[config.mk]
export PLATFORM = ihp-sg13g2
export DESIGN_NAME = prach_reshape2_flat
export DESIGN_NICKNAME = d
export VERILOG_FILES = /design/src/rtl/prach_reshape_pkg.sv /design/src/rtl/prach_reshape2_if.sv /design/src/rtl/prach_reshape2_lane.sv /design/src/rtl/prach_reshape2.sv /design/src/flat_wrapper.sv
export SDC_FILE = /design/constraint.sdc
export NUM_CORES = 1
export LEC_CHECK = 0
export BUFFER_PORTS_ARGS = -buffer_cell sg13g2_buf_2
export CORE_MARGIN = 22
export CORE_UTILIZATION = 35
export DETAILED_ROUTE_END_ITERATION = 8
export PLACE_DENSITY = 0.61
export REMOVE_ABC_BUFFERS = 1
export SLEW_MARGIN = 5
export SYNTH_ARGS = -nofsm -noshare
export SYNTH_HDL_FRONTEND = slang
export SYNTH_SLANG_ARGS = --single-unit
export TNS_END_PERCENT = 50
[constraint.sdc]
create_clock -name clk -period 1.6 [get_ports clk]
set_input_delay 0.32 -clock clk [delete_from_list [all_inputs] [get_ports clk]]
set_output_delay 0.32 -clock clk [all_outputs]
set_load 0.03 [all_outputs]
[src/rtl/prach_reshape_pkg.sv]
// -----------------------------------------------------------------------------
// prach_reshape_pkg
// Shared types and helpers for the PRACH reshape block.
//   mode_e      : active pairing mode (BYPASS passes beats through, PAIR joins
//                 the even and odd beat of each TDM channel into one output)
//   chn_w()     : width of a channel index for a given channel count (min 1)
//   CHN_FIELD_W : width of the external channel-index field
// -----------------------------------------------------------------------------
package prach_reshape_pkg;

   typedef enum logic {
      MODE_BYPASS = 1'b0,
      MODE_PAIR   = 1'b1
   } mode_e;

   localparam int CHN_FIELD_W = 8;

   function automatic int chn_w(input int num_chn);
      return (num_chn > 1) ? $clog2(num_chn) : 1;
   endfunction

endpackage

[src/rtl/prach_reshape2_if.sv]
// -----------------------------------------------------------------------------
// prach_reshape2_if
// Sample stream in / paired stream out of the PRACH reshape block.
//   din_valid, din_dr, din_di, din_chn, sync_in       : input beat
//   dout_valid, dout_p1_*, dout_p2_*, dout_chn, sync_out : output beat
// master drives the input beat and observes the output; slave is the block.
// -----------------------------------------------------------------------------
interface prach_reshape2_if #(
   parameter int NUM_LANE = 3,
   parameter int WIDTH    = 16
);
   logic                           din_valid;
   logic [NUM_LANE-1:0][WIDTH-1:0] din_dr;
   logic [NUM_LANE-1:0][WIDTH-1:0] din_di;
   logic [7:0]                     din_chn;
   logic                           sync_in;

   logic                           dout_valid;
   logic [NUM_LANE-1:0][WIDTH-1:0] dout_p1_dr;
   logic [NUM_LANE-1:0][WIDTH-1:0] dout_p1_di;
   logic [NUM_LANE-1:0][WIDTH-1:0] dout_p2_dr;
   logic [NUM_LANE-1:0][WIDTH-1:0] dout_p2_di;
   logic [7:0]                     dout_chn;
   logic                           sync_out;

   modport master (
      output din_valid, din_dr, din_di, din_chn, sync_in,
      input  dout_valid, dout_p1_dr, dout_p1_di, dout_p2_dr, dout_p2_di,
             dout_chn, sync_out
   );

   modport slave (
      input  din_valid, din_dr, din_di, din_chn, sync_in,
      output dout_valid, dout_p1_dr, dout_p1_di, dout_p2_dr, dout_p2_di,
             dout_chn, sync_out
   );
endinterface

[src/rtl/prach_reshape2_lane.sv]
// -----------------------------------------------------------------------------
// prach_reshape2_lane
// One sample lane: per-channel buffer of the pending even sample plus the two
// pipeline register stages for the phase-1 / phase-2 output.
//   clk, rst_n      : clock, synchronous active-low reset
//   buf_wr          : store din into buffer[chn_idx] (even beat in PAIR mode)
//   pair_rd         : this beat is odd: p1 = buffer[chn_idx], p2 = din
//   beat_load       : accepted beat that will produce an output
//   out_load        : stage-1 content moves to the output registers
//   chn_idx         : channel of the current beat
//   din_dr, din_di  : lane input sample
//   p1_*, p2_*      : lane output sample, held while not loaded
// -----------------------------------------------------------------------------
module prach_reshape2_lane #(
   parameter int WIDTH   = 16,
   parameter int NUM_CHN = 8,
   parameter int CHN_W   = 3
) (
   input  logic             clk,
   input  logic             rst_n,
   input  logic             buf_wr,
   input  logic             pair_rd,
   input  logic             beat_load,
   input  logic             out_load,
   input  logic [CHN_W-1:0] chn_idx,
   input  logic [WIDTH-1:0] din_dr,
   input  logic [WIDTH-1:0] din_di,
   output logic [WIDTH-1:0] p1_dr,
   output logic [WIDTH-1:0] p1_di,
   output logic [WIDTH-1:0] p2_dr,
   output logic [WIDTH-1:0] p2_di
);

   logic [WIDTH-1:0] buf_dr [NUM_CHN];
   logic [WIDTH-1:0] buf_di [NUM_CHN];
   logic [WIDTH-1:0] s1_p1_dr, s1_p1_di, s1_p2_dr, s1_p2_di;

   // Buffer is not reset: the parity vector decides whether an entry is live.
   always_ff @(posedge clk) begin
      if (buf_wr) begin
         buf_dr[chn_idx] <= din_dr;
         buf_di[chn_idx] <= din_di;
      end
   end

   always_ff @(posedge clk) begin
      if (!rst_n) begin
         s1_p1_dr <= '0;
         s1_p1_di <= '0;
         s1_p2_dr <= '0;
         s1_p2_di <= '0;
      end else if (beat_load) begin
         s1_p1_dr <= pair_rd ? buf_dr[chn_idx] : din_dr;
         s1_p1_di <= pair_rd ? buf_di[chn_idx] : din_di;
         s1_p2_dr <= pair_rd ? din_dr : '0;
         s1_p2_di <= pair_rd ? din_di : '0;
      end
   end

   always_ff @(posedge clk) begin
      if (!rst_n) begin
         p1_dr <= '0;
         p1_di <= '0;
         p2_dr <= '0;
         p2_di <= '0;
      end else if (out_load) begin
         p1_dr <= s1_p1_dr;
         p1_di <= s1_p1_di;
         p2_dr <= s1_p2_dr;
         p2_di <= s1_p2_di;
      end
   end

endmodule

[src/rtl/prach_reshape2.sv]
// -----------------------------------------------------------------------------
// prach_reshape2
// Reshapes a TDM multi-lane complex sample stream. In BYPASS each beat is
// passed through (p2 = 0); in PAIR the even and odd beat of every channel are
// joined into one output beat (p1 = even, p2 = odd). Fixed 2-cycle latency,
// one beat per cycle, no backpressure.
//   clk, rst_n : clock, synchronous active-low reset
//   cfg_mode   : requested mode, taken over only on a sync beat
//   bus        : input / output beat (prach_reshape2_if.slave)
//   err_chn    : sticky, a beat arrived with an out-of-range channel
// -----------------------------------------------------------------------------
module prach_reshape2
   import prach_reshape_pkg::*;
#(
   parameter int NUM_LANE = 3,
   parameter int WIDTH    = 16,
   parameter int NUM_CHN  = 8
) (
   input  logic            clk,
   input  logic            rst_n,
   input  logic            cfg_mode,
   prach_reshape2_if.slave bus,
   output logic            err_chn
);

   localparam int CHN_W = chn_w(NUM_CHN);
   localparam logic [CHN_FIELD_W-1:0] NUM_CHN_F = CHN_FIELD_W'(NUM_CHN);

   mode_e                  mode_q, mode_eff;
   logic [NUM_CHN-1:0]     parity_q, parity_d;
   logic                   armed_q, armed_d;
   logic                   sync_now, chn_ok, accept, par_eff;
   logic                   emit, buf_wr, pair_rd;
   logic [CHN_W-1:0]       chn_idx;
   logic                   s1_emit_q, s1_sync_q;
   logic [CHN_FIELD_W-1:0] s1_chn_q;

   logic [NUM_LANE-1:0][WIDTH-1:0] p1_dr, p1_di, p2_dr, p2_di;

   // A sync beat is processed with cleared parity and the freshly requested
   // mode, so an odd-parity channel's pending even sample is dropped here.
   always_comb begin
      sync_now = bus.din_valid && bus.sync_in;
      chn_ok   = bus.din_chn < NUM_CHN_F;
      accept   = bus.din_valid && chn_ok;
      chn_idx  = bus.din_chn[CHN_W-1:0];
      mode_eff = sync_now ? mode_e'(cfg_mode) : mode_q;
      par_eff  = sync_now ? 1'b0 : parity_q[chn_idx];
      pair_rd  = accept && (mode_eff == MODE_PAIR) && par_eff;
      buf_wr   = accept && (mode_eff == MODE_PAIR) && !par_eff;
      emit     = accept && ((mode_eff == MODE_BYPASS) || par_eff);

      parity_d = sync_now ? '0 : parity_q;
      if (accept && (mode_eff == MODE_PAIR)) begin
         parity_d[chn_idx] = ~par_eff;
      end

      // armed: a sync was seen and no beat has been emitted since
      armed_d = armed_q | sync_now;
      if (emit) begin
         armed_d = 1'b0;
      end
   end

   always_ff @(posedge clk) begin
      if (!rst_n) begin
         mode_q         <= MODE_BYPASS;
         parity_q       <= '0;
         armed_q        <= 1'b0;
         err_chn        <= 1'b0;
         s1_emit_q      <= 1'b0;
         s1_sync_q      <= 1'b0;
         s1_chn_q       <= '0;
         bus.dout_valid <= 1'b0;
         bus.sync_out   <= 1'b0;
         bus.dout_chn   <= '0;
      end else begin
         if (sync_now) begin
            mode_q <= mode_e'(cfg_mode);
         end
         parity_q <= parity_d;
         armed_q  <= armed_d;
         if (bus.din_valid && !chn_ok) begin
            err_chn <= 1'b1;
         end
         s1_emit_q <= emit;
         s1_sync_q <= armed_q | sync_now;
         if (emit) begin
            s1_chn_q <= bus.din_chn;
         end
         bus.dout_valid <= s1_emit_q;
         bus.sync_out   <= s1_emit_q && s1_sync_q;
         if (s1_emit_q) begin
            bus.dout_chn <= s1_chn_q;
         end
      end
   end

   for (genvar l = 0; l < NUM_LANE; l++) begin : g_lane
      prach_reshape2_lane #(
         .WIDTH   (WIDTH),
         .NUM_CHN (NUM_CHN),
         .CHN_W   (CHN_W)
      ) u_lane (
         .clk       (clk),
         .rst_n     (rst_n),
         .buf_wr    (buf_wr),
         .pair_rd   (pair_rd),
         .beat_load (emit),
         .out_load  (s1_emit_q),
         .chn_idx   (chn_idx),
         .din_dr    (bus.din_dr[l]),
         .din_di    (bus.din_di[l]),
         .p1_dr     (p1_dr[l]),
         .p1_di     (p1_di[l]),
         .p2_dr     (p2_dr[l]),
         .p2_di     (p2_di[l])
      );
   end

   assign bus.dout_p1_dr = p1_dr;
   assign bus.dout_p1_di = p1_di;
   assign bus.dout_p2_dr = p2_dr;
   assign bus.dout_p2_di = p2_di;

endmodule

[src/flat_wrapper.sv]
// flat-port wrapper written by rule: the top's interface ports become plain ports
module prach_reshape2_flat import prach_reshape_pkg::*;
#(
   parameter int NUM_LANE = 3,
   parameter int WIDTH    = 16,
   parameter int NUM_CHN  = 8
)
  (clk, rst_n, cfg_mode, err_chn, bus_din_valid, bus_din_dr, bus_din_di, bus_din_chn, bus_sync_in, bus_dout_valid, bus_dout_p1_dr, bus_dout_p1_di, bus_dout_p2_dr, bus_dout_p2_di, bus_dout_chn, bus_sync_out);
  prach_reshape2_if #(.NUM_LANE(NUM_LANE), .WIDTH(WIDTH)) bus_i ();
  input  logic clk;
  input  logic rst_n;
  input  logic cfg_mode;
  output logic err_chn;
  input wire logic [$bits(bus_i.din_valid)-1:0] bus_din_valid;
  input wire logic [$bits(bus_i.din_dr)-1:0] bus_din_dr;
  input wire logic [$bits(bus_i.din_di)-1:0] bus_din_di;
  input wire logic [$bits(bus_i.din_chn)-1:0] bus_din_chn;
  input wire logic [$bits(bus_i.sync_in)-1:0] bus_sync_in;
  output wire logic [$bits(bus_i.dout_valid)-1:0] bus_dout_valid;
  output wire logic [$bits(bus_i.dout_p1_dr)-1:0] bus_dout_p1_dr;
  output wire logic [$bits(bus_i.dout_p1_di)-1:0] bus_dout_p1_di;
  output wire logic [$bits(bus_i.dout_p2_dr)-1:0] bus_dout_p2_dr;
  output wire logic [$bits(bus_i.dout_p2_di)-1:0] bus_dout_p2_di;
  output wire logic [$bits(bus_i.dout_chn)-1:0] bus_dout_chn;
  output wire logic [$bits(bus_i.sync_out)-1:0] bus_sync_out;
  assign bus_i.din_valid = bus_din_valid;
  assign bus_i.din_dr = bus_din_dr;
  assign bus_i.din_di = bus_din_di;
  assign bus_i.din_chn = bus_din_chn;
  assign bus_i.sync_in = bus_sync_in;
  assign bus_dout_valid = bus_i.dout_valid;
  assign bus_dout_p1_dr = bus_i.dout_p1_dr;
  assign bus_dout_p1_di = bus_i.dout_p1_di;
  assign bus_dout_p2_dr = bus_i.dout_p2_dr;
  assign bus_dout_p2_di = bus_i.dout_p2_di;
  assign bus_dout_chn = bus_i.dout_chn;
  assign bus_sync_out = bus_i.sync_out;
  prach_reshape2 #(.NUM_LANE(NUM_LANE), .WIDTH(WIDTH), .NUM_CHN(NUM_CHN)) u_core (.clk(clk), .rst_n(rst_n), .cfg_mode(cfg_mode), .bus(bus_i), .err_chn(err_chn));
endmodule
==> impl_metrics.py <==
metrics = {
    "floorplanning": {
        "rows": 139,
        "pin_count": 312,
        "taps": 0,
        "core-area_mm2": 0.278,
        "dieArea_mm2": 0.328,
        "die_x_um": 573,
        "die_y_um": 573,
        "start_util": 0.352,
    },
    "synth": {
        "synth.avg_cell_area_um2": 22.6,
        "yosys_warnings": 1,
        "seq_area_frac_synth": 0.592,
        "synth_area_leaders": "dfrbpq_1, mux2_1, o21ai_1",
        "synth.most_common_cell": "dfrbpq_1",
        "synth.ff_latch_count": 1183,
        "ys_types": 34,
        "synth_top_cell_by_area": "dfrbpq_1",
        "synth_top_area_frac": 0.592,
        "synthesis.area_mm2": 0.0978,
        "synthFlopType": "dfrbpq_1",
        "synthCells": 4334,
        "netlist_top_cells_count": "dfrbpq_1, mux2_1, o21ai_1, a21oi_1, nand2_1",
    },
    "placement": {
        "place.gp.congestion": 0.492,
        "pre_cts_ws_ns": -0.656,
        "dp_hpwl_um": 165000,
        "port_buffers": 311,
    },
    "grt": {
        "antenna_found_initial": 5,
        "grt_pass1_wl_um": 315000,
        "grt_max_degree": 17,
        "grtUsageTotal": 0.0831,
        "grt_pass1_vias": 40100,
        "gr-total-overflow": 0,
    },
    "sta": {
        "max_freq_mhz": 612,
        "relSlewSlack": 0.840,
        "hold_viol_final": 0,
        "finalMaxSlewViolations": 0,
        "layout_setup_ws_ns": -0.0340,
        "drv_fanout": 1,
        "post-route-period-util": 1.02,
        "worst_pin_slew_ns": 0.402,
        "final-setup-viol-count": 4,
        "rsz0062_at_grt": "yes",
        "period_needed_ns": 1.63,
        "skew_ns": 0.0320,
    },
    "cells_and_area": {
        "final_nets": 6668,
        "drive_gt1_frac": 0.156,
        "area_growth_pct": 31.0,
        "fin_util": 0.462,
        "reg_top3": "u_core.g_lane.u_lane.buf_di x384, u_core.g_lane.u_lane.buf_dr x384",
        "n_fill_cell": 15600,
        "antenna_cells": 0,
    },
    "drt": {
        "antenna_left": 0,
        "dr.pass1.iters": 4,
        "drcViolationCount": 0,
        "dr.first_iter.drc_count": 1412,
        "vias": 37000,
        "wl_per_cell_um": 32.9,
        "wirelength_um": 216000,
        "via_per_inst": 5.63,
    },
    "worst_setup_path": {
        "r2r_setup_slack_ns": -0.01,
        "crit_fanout": 8,
        "path_cells": "buf_2, buf_16, buf_4, buf_8, buf_2, buf_1, buf_4, mux4_1, a221oi_1, mux2_1, o21ai_1",
        "cp_slowest_stage_delay_ns": 0.25,
        "r2r_end": "u_core.g_lane[2].u_lane.buf_di[2][5]",
        "crit_type": "in2reg",
        "r2r_start": "u_core.parity_q[7]",
        "r2r_cells": 11,
        "worstSetupEndpoint": "u_core.g_lane[1].u_lane.s1_p1_di[7]",
        "startpoint_type": "primary input",
        "critPathArrivalTime_ns": 1.94,
        "cp_slowest_cell": "a221oi_1",
        "worstPathRequired_ns": 1.91,
        "critPathCaptureType": "flop",
        "crit_path_start": "bus_din_chn[1]",
    },
    "worst_hold_path": {
        "hold_depth": 3,
        "min_path_type": "in2reg",
        "min_from": "bus_din_dr[10]",
    },
    "outcome": {
        "violations": "fanout limit, setup timing",
        "status": "complete, but fails checks",
    },
    "job": {
        "maxCapViolCount": 0,
    },
    "clocking": {
        "h-tree-depth": 5,
        "root_buffer": "buf_16",
        "clock_path_buffers": 4,
        "tritoncts": "built",
        "cts_sinks": 1183,
        "cts-buffers-inserted": 197,
        "insertion_delay_ns": 0.45,
        "clk_transition_reported_paths_ns": 0.02,
    },
    "power": {
        "powerDensity_mw_per_mm2": 558,
        "peakVddDrop_uv": 26600,
        "p_leak_nw": 10300,
    },
}
==> critical path: cells and delay by family <==
kind / cells / cell delay, ns
buffers and inverters: 7 / 0.92
muxes: 2 / 0.39
AOI/OAI and AO/OA: 2 / 0.30
==> layout by cell type, fill, tap and decap left out, drive strengths merged, types with 2 or more instances in the layout <==
cell type    Yosys  final
a22oi          159    159
nand3           30     30
mux2           967    967
nor2            60     60
or2              2      2
a21o             9      9
mux4            38     38
tiehi            1   1183
o21ai          457    457
a21oi          250    250
a221oi          89     89
dfrbpq        1183   1183
nand2          246    246
nand2b         212    212
nand3b           4      4
buf            464   1420
and2            27     27
nand4            3      3
inv            109    110
dlygate4sd3      0     97
and3             7      7
nor2b           14     14
==> final cells by class <==
class                           count  area (um^2)  area share
Multi-Input combinational cell   2577        33600       0.262
Inverter                          109          595     0.00464
Sequential cell                  1183        58000       0.452
Clock inverter                      1         5.44   0.0000425
Tie cell                         1183         8590      0.0670
Timing Repair Buffer             1308        17900       0.140
Clock buffer                      209         9480      0.0740
==> stage by stage <==
| stage | total power [W] | instances | cell area (um^2) | hold slack, ns | TNS [ns] |
|---|---|---|---|---|---|
| after global placement | 0.0431 | 6199 | 115000 | 0.252 | -347.40 |
| after CTS | 0.0717 | 6490 | 125000 | 0.000530 | 0 |
| after floorplan | 0.0418 | 5052 | 101000 | 0.244 | -2363.20 |
| final | 0.0715 | 6570 | 128000 | 0.149 | -0.0440 |
| after global routing | 0.0732 | 6570 | 128000 | 0.00415 | -70.88 |
| after detailed placement | 0.0432 | 6201 | 115000 | 0.254 | -326.17 |
==> power by group <==
| part | internal [W] | total (W) | switching [W] |
|---|---|---|---|
| Combinational | 0.00107 | 0.00254 | 0.00147 |
| Sequential | 0.0405 | 0.0405 | 0.0000939 |
| Clock | 0.0190 | 0.0284 | 0.00941 |
| Total | 0.0605 | 0.0715 | 0.0110 |
==> repair_timing <==
action | 4_1_cts | 5_1_grt
pin swaps | 0 | 18
endpoints found under the hold margin | 76 | 23
gates resized for setup | 3 | 158
setup endpoints to repair | 20 | 882
setup buffers | 3 | 61
hold buffers | 76 | 21
==> layer usage <==
metal   GRT usage  up-vias  wire (um)
Metal1          -    19600          -
Metal5          0        -         14
Metal3      0.145      375     101000
Metal4          0        2       2540
Metal2      0.191    17000     112000
==> worst min-delay path by stage <==
stage / to / slack [ns]
floorplan: u_core.bus.sync_out / 0.24
finish: u_core.g_lane[0].u_lane.s1_p2_dr[10] / 0.15
global placement: u_core.bus.sync_out / 0.25
detailed placement: u_core.bus.sync_out / 0.25
global route: u_core.g_lane[0].u_lane.s1_p2_dr[10] / 0.004
CTS: u_core.g_lane[2].u_lane.s1_p2_di[2] / 0.0005
==> kinds of logic after synthesis <==
group | after synthesis | synth area share
AO/OA/AOI/OAI | 964 | 0.0976
buffers and inverters | 573 | 0.0640
flip-flops | 1183 | 0.592
multiplexers | 1005 | 0.194
other | 1 | 0.0000742
AND/OR/NAND/NOR | 608 | 0.0518
Note: power is estimated with default switching activity, not from simulation.
